--- src/rtl/mips_pkg.sv ---
// Shared encodings and defaults for the MIPS pipeline control blocks.
package mips_pkg;

   localparam logic [1:0] TUSE_NONE       = 2'd3;
   localparam logic [4:0] REG_ZERO        = 5'd0;
   localparam int         MULT_CYCLES_DEF = 5;
   localparam int         DIV_CYCLES_DEF  = 10;

   // A Tuse of TUSE_NONE can never be below a 2-bit Tnew, so unused sources drop out naturally.
   function automatic logic reg_hazard(input logic [4:0] src, input logic [1:0] tuse,
                                       input logic [4:0] wa, input logic [1:0] tnew);
      return (src != REG_ZERO) && (src == wa) && (tuse < tnew);
   endfunction

endpackage

--- src/rtl/md_busy_seq.sv ---
// Multiply/divide busy sequencer: down-counter loaded on each start, busy while counting.
module md_busy_seq
   import mips_pkg::*;
#(
   parameter int MULT_CYCLES = MULT_CYCLES_DEF,
   parameter int DIV_CYCLES  = DIV_CYCLES_DEF,
   parameter int CNT_W       = 4
) (
   input  logic clk,
   input  logic reset,
   input  logic md_start,
   input  logic md_is_div,
   output logic md_busy
);

   logic [CNT_W-1:0] md_cnt_q;
   logic [CNT_W-1:0] md_cnt_d;

   // A start while already counting simply reloads; no error is flagged.
   always_comb begin
      md_cnt_d = md_cnt_q;
      if (md_start) begin
         md_cnt_d = md_is_div ? CNT_W'(DIV_CYCLES) : CNT_W'(MULT_CYCLES);
      end else if (md_cnt_q != '0) begin
         md_cnt_d = md_cnt_q - 1'b1;
      end
   end

   always_ff @(posedge clk) begin
      if (reset) begin
         md_cnt_q <= '0;
      end else begin
         md_cnt_q <= md_cnt_d;
      end
   end

   assign md_busy = md_start || (md_cnt_q != '0);

endmodule

--- src/rtl/hazard_ctrl.sv ---
// Pipeline hazard/stall controller: register Tuse/Tnew checks plus MDU busy interlock.
// Optional macro HAZARD_STAT_EN adds stall_cnt and md_stall_cnt statistics outputs.
module hazard_ctrl
   import mips_pkg::*;
#(
   parameter int MULT_CYCLES = MULT_CYCLES_DEF,
   parameter int DIV_CYCLES  = DIV_CYCLES_DEF,
   parameter int CNT_W       = 4
) (
   input  logic        clk,
   input  logic        reset,
   input  logic [4:0]  id_rs,
   input  logic [4:0]  id_rt,
   input  logic [1:0]  id_tuse_rs,
   input  logic [1:0]  id_tuse_rt,
   input  logic        id_is_md,
   input  logic [4:0]  ex_wa,
   input  logic [1:0]  ex_tnew,
   input  logic [4:0]  mem_wa,
   input  logic [1:0]  mem_tnew,
   input  logic        md_start,
   input  logic        md_is_div,
`ifdef HAZARD_STAT_EN
   output logic [31:0] stall_cnt,
   output logic [31:0] md_stall_cnt,
`endif
   output logic        en_if,
   output logic        en_d,
   output logic        flush_e,
   output logic        md_busy
);

   logic stall_rs;
   logic stall_rt;
   logic stall_md;
   logic stall;

   md_busy_seq #(
      .MULT_CYCLES(MULT_CYCLES),
      .DIV_CYCLES (DIV_CYCLES),
      .CNT_W      (CNT_W)
   ) u_md_busy_seq (
      .clk      (clk),
      .reset    (reset),
      .md_start (md_start),
      .md_is_div(md_is_div),
      .md_busy  (md_busy)
   );

   assign stall_rs = reg_hazard(id_rs, id_tuse_rs, ex_wa, ex_tnew)
                  || reg_hazard(id_rs, id_tuse_rs, mem_wa, mem_tnew);
   assign stall_rt = reg_hazard(id_rt, id_tuse_rt, ex_wa, ex_tnew)
                  || reg_hazard(id_rt, id_tuse_rt, mem_wa, mem_tnew);
   assign stall_md = id_is_md && md_busy;
   assign stall    = stall_rs || stall_rt || stall_md;

   // One bubble per stalled cycle regardless of how many causes coincide.
   assign en_if   = !stall;
   assign en_d    = !stall;
   assign flush_e = stall;

`ifdef HAZARD_STAT_EN
   logic [31:0] stall_cnt_q;
   logic [31:0] stall_cnt_d;
   logic [31:0] md_stall_cnt_q;
   logic [31:0] md_stall_cnt_d;

   always_comb begin
      stall_cnt_d    = stall_cnt_q;
      md_stall_cnt_d = md_stall_cnt_q;
      if (stall && (stall_cnt_q != 32'hFFFF_FFFF)) begin
         stall_cnt_d = stall_cnt_q + 32'd1;
      end
      if (stall_md && (md_stall_cnt_q != 32'hFFFF_FFFF)) begin
         md_stall_cnt_d = md_stall_cnt_q + 32'd1;
      end
   end

   always_ff @(posedge clk) begin
      if (reset) begin
         stall_cnt_q    <= '0;
         md_stall_cnt_q <= '0;
      end else begin
         stall_cnt_q    <= stall_cnt_d;
         md_stall_cnt_q <= md_stall_cnt_d;
      end
   end

   assign stall_cnt    = stall_cnt_q;
   assign md_stall_cnt = md_stall_cnt_q;
`endif

endmodule

--- config.mk ---
export PLATFORM = asap7
export DESIGN_NAME = hazard_ctrl
export DESIGN_NICKNAME = d
export VERILOG_FILES = /design/src/rtl/mips_pkg.sv /design/src/rtl/md_busy_seq.sv /design/src/rtl/hazard_ctrl.sv
export SDC_FILE = /design/constraint.sdc
export NUM_CORES = 1
export LEC_CHECK = 0
export BUFFER_PORTS_ARGS = -buffer_cell BUFx2_ASAP7_75t_R
export CAP_MARGIN = 25
export CORE_UTILIZATION = 40
export CORNER = BC
export CTS_CLUSTER_SIZE = 16
export DETAILED_ROUTE_END_ITERATION = 6
export PLACE_DENSITY_LB_ADDON = 0.2
export SYNTH_ARGS = -nofsm -noshare
export SYNTH_HDL_FRONTEND = slang
export SYNTH_SLANG_ARGS = --single-unit
--- constraint.sdc ---
# times in ps, capacitances in fF
create_clock -name clk -period 190 [get_ports clk]
set_input_delay 19 -clock clk [delete_from_list [all_inputs] [get_ports clk]]
set_output_delay 19 -clock clk [all_outputs]
set_load 2 [all_outputs]
---- Word level (Yosys, flattened, before mapping) ----
Cells that the tools add are included.
storage, ports and cells
  input bits .............................. 33
  flip-flop bits (word level) ............. 4
  latch bits .............................. 0
  bits in read-only memories .............. 0
  memories ................................ 0
  bits in writable memories ............... 0
  word-level logic and storage cells ...... 32
  output and inout port bits .............. 4
cells by class
  shift operators ......................... 0
  bitwise operators ....................... 0
  muxes and demuxes ....................... 3
  reduce and logical (&&, ||, !) cells .... 19
  $mul .................................... 0
  $add $sub $neg .......................... 1
  magnitude comparators ................... 4
  equal/unequal tests ..................... 4
  div/mod/pow operators ................... 0
operators with widths
  cell                                                                count
  5-bit == test                                                       4
  4-bit two-way mux                                                   3
  5-bit nonzero test                                                  2
  1-bit logical AND                                                   9
  2-bit less-than comparator                                          4
  1-bit logical OR                                                    5
  4-bit nonzero test                                                  1
  4-bit by 1-bit subtractor with 4-bit output, second input constant  1
  2-bit nonzero test                                                  1
  1-bit logical NOT                                                   1

---- Depth between registers and ports, before layout ----
  depth in word-level cells ............... 7
  gate-level depth with buffers ........... 6
  depth with buffers taken out ............ 5

---- By module ----
From an unflattened synthesis, not the netlist that was laid out.
unflattened totals
  cell total of the unflattened synthesis .. 72
  area total of the unflattened synthesis .. 9.433 um^2
by module, submodules not included
  module       cells an instance  area each (um^2)  seq. area each (um^2)  times used
  hazard_ctrl  50                 6.182             0.000                  1
  md_busy_seq  22                 3.251             1.166                  1

---- Worst setup path before layout ----
Ideal clock, no wire load.
  path kind ............................... register to output
  start ................................... register u_md_busy_seq.md_cnt_q[0]
  end ..................................... output port en_if
  data required time ...................... 171.0 ps
  path buffers ............................ 2
  data arrival time ....................... 145.9 ps
  path slack .............................. 25.1 ps
  cell stages (with the launch flop) ...... 7
  path through ............................ DFFHQNx1 -> NAND2x2 -> OR4x1 -> BUFx6f -> AND2x4 -> NOR3x1 -> BUFx2
on the way
  word-level cells in the longest chain between the ends .. 5
ends and longest elaborated chain
  element                 RTL line           source
  start, declared         md_busy_seq.sv:16  logic [CNT_W-1:0] md_cnt_q;
  start signal, assigned  md_busy_seq.sv:33  md_cnt_q <= md_cnt_d;
  4-bit nonzero test      md_busy_seq.sv:37  assign md_busy = md_start || (md_cnt_q != '0);
  1-bit logical OR        md_busy_seq.sv:37
  net md_busy             hazard_ctrl.sv:30  output logic md_busy
  1-bit logical AND       hazard_ctrl.sv:54  assign stall_md = id_is_md && md_busy;
  1-bit logical OR        hazard_ctrl.sv:55  assign stall = stall_rs || stall_rt || stall_md;
  1-bit logical NOT       n/a
  end, declared           hazard_ctrl.sv:27  output logic en_if,
The timed path passes the listed nets, and every way through them passes these cells.

---- Worst setup path after layout ----
  start ................................... register u_md_busy_seq.md_cnt_q[2]
  end ..................................... output port flush_e
on the way
  word-level cells in the longest chain between the ends .. 4
ends and longest elaborated chain
  element             RTL line           source
  4-bit nonzero test  md_busy_seq.sv:37
  1-bit logical OR    md_busy_seq.sv:37
  1-bit logical AND   hazard_ctrl.sv:54
  1-bit logical OR    hazard_ctrl.sv:55
  end, declared       hazard_ctrl.sv:29  output logic flush_e,
Every way passes these cells.

==> impl_metrics.csv <==
group,metric,value,unit
pwr,p_leak,9.12,nW
sta,fin_skew,0.665,ps
critical_path,critPathKind,"flop to output port",
floorplanning,die_w,6.80,um
final_layout,largest_register_ffs,4,
floorplanning,io_pins,37,
synthesis,yosys_warnings,1,
sta,final_max_slew_viol_count,0,
clock_network,cts_tree,"done",
critical_path,critPathMaxFanout,3,
final_layout,utilization,60.8,%
sta,finalSetupViolCount,0,
routing,ant_nets,0,
final_layout,fin_area,13.3,um^2
floorplanning,dieArea,46.3,um^2
critical_path,critPathArrivalTime,168,ps
routing,drtIter0Drc,0,
synthesis,netlist_area,9.23,um^2
routing,avgRoutedWirePerCell,1.35,um
routing,vias_per_cell,5.52,
critical_path,startpoint_type,"flop",
pwr,max-vdd-ir-drop,3.56,mV
grt,overflow,0,
floorplanning,core-area,21.8,um^2
clock_network,cts.htree.levels,1,
routing,wirelength,200,um
sta,period_share,98.5,%
sta,finalHoldViolCount,0,
floorplanning,rows,17,
synthesis,synthFlopType,"DFFHQNx1",
synthesis,async_flop_share,0,%
grt,grtUsageTotal,5.57,%
floorplanning,start_util,42.3,%
synthesis,synth_seq_cells,4,
final_layout,antennaDiodeCount,0,
pwr,power_density,12500,mW/mm^2
placed_design,dpl.hpwl,181,um
final_layout,finalNonFillerCells,148,
synthesis,syn_nets,105,
placed_design,dpl-instance-area,12.5,um^2
final_layout,area_growth,43.6,%
clock_network,cts_hold_buf,0,
run_status,status,"finished, final reports clean",
sta,slew_headroom,91.6,%
min_path,hp-class,"input pin to flop",
synthesis,syn_area_per_cell,0.128,um^2
grt,grt_pass1_wl,320,um
synthesis,syn-instance-count,72,
critical_path,worstPathRequired,171,ps
placed_design,dpl.cell_count,139,
placed_design,portBuffers,36,
synthesis,synth_cell_types,23,
run,cap_violations,0,
placed_design,gp_congestion,0.484,
sta,hold-worst-slack,4.67,ps
routing,num_vias,817,
sta,worst_pin_slew,27.0,ps
grt,grt_max_degree,9,
clock_network,cts_num_sinks,4,
routing,firstDrtPassIters,1,
clock_network,clock_latency,25,ps
clock_network,cts_buffer_depth,2,
clock_network,clkTransAtPathRegs,7,ps
clock_network,cts_root_buf,"BUFx2",
pwr,power.total,166,uW
grt,grt_pass1_vias,879,
final_layout,regMostFlops,"u_md_busy_seq.md_cnt_q",
synthesis,ys_seq_area_share,12.6,%
sta,post-route-min-period,187,ps
clock_network,numCtsBuffers,3,
final_layout,largestRegisters,"u_md_busy_seq.md_cnt_q x4",
floorplanning,die_h,6.80,um
sta,max_freq,5340,MHz
final_layout,layout.nets,149,
final_layout,drive_above_1_share,70.2,%
routing,drc_errors,0,
critical_path,end_kind,"output port",
-- where the power goes --
| group | internal (mW) | switching, mW |
|---|---|---|
| clock network | 0.0207 | 0.0117 |
| logic | 0.0606 | 0.0346 |
| registers | 0.0356 | 0.00248 |
| total | 0.117 | 0.0488 |
-- cells in the final DEF, fill, tap and decap left out, types with 3 or more instances in the layout --
cell      count
BUFx3         7
BUFx2        38
AOI21x1       3
INVx1         6
OA21x2        7
DFFHQNx1      3
AND3x1        4
XNOR2x2      20
AO22x1        4
AND4x1        5
-- cells in the mapped netlist, drive strengths merged, types with 2 or more instances --
cell,instances,area [um^2]
OA21,7,0.714
AND2,3,0.321
AND3,4,0.350
AND4,5,0.510
OR5,2,0.233
AO22,4,0.525
NAND2,3,0.321
OR3,3,0.321
DFFHQN,4,1.17
XNOR2,20,3.21
AOI21,3,0.350
INV,6,0.262
BUF,3,0.365
-- through the flow --
step | setup WS (ps) | TNS [ps]
final | 2.86 | 0
after CTS | 0.918 | 0
after detailed placement | 18.8 | 0
after global placement | 21.8 | 0
after floorplan | 25.1 | 0
after global routing | -0.192 | -0.192
-- cell families (layout without fill, tap and decap cells) --
logic type             Yosys count  in the layout  share of synthesized area (%)
buffers and inverters            9             51                           6.79
flip-flops                       4              4                           12.6
XOR/XNOR                        20             20                           34.8
AO/OA/AOI/OAI                   17             17                           20.7
AND/OR/NAND/NOR                 22             22                           25.1
-- worst max-delay path: stages, from the launching register on --
cell      delay [ps]
DFFHQNx1          41
INVx1             11
OR4x1             35
AND2x4            19
OR3x2             23
BUFx3             14
-- layer usage --
layer	vias up	routed length (um)	track usage, %
M1	339	-	-
M2	403	56	9.35
M3	57	102	11.6
M4	18	23	2.38
M5	0	18	4.00
M6	0	0	0
M7	-	0	0
-- timing repair --
item                       in CTS  in global routing
pin swaps                       1                  3
resized for setup               1                  1
setup endpoints to repair       1                  1
setup buffers                   2                  4
-- final timing paths --
kind                                           startpoint                         to  slack, ps  cells after the start
worst min register to register  u_md_busy_seq.md_cnt_q[3]  u_md_busy_seq.md_cnt_q[3]         46                      2
worst max register to register  u_md_busy_seq.md_cnt_q[2]  u_md_busy_seq.md_cnt_q[0]         54                      4
worst max-delay path            u_md_busy_seq.md_cnt_q[2]                    flush_e          3                      5
worst min-delay path                                reset  u_md_busy_seq.md_cnt_q[1]          5                      2
-- final cells by class --
class | count | area (um^2)
Clock buffer | 3 | 0.219
Tap cell | 34 | 0.991
Fill cell | 147 | 8.56
Multi-Input combinational cell | 59 | 7.44
Sequential cell | 4 | 1.18
Timing Repair Buffer | 42 | 3.16
Inverter | 6 | 0.262
Note: power is estimated with default switching activity, not from simulation.
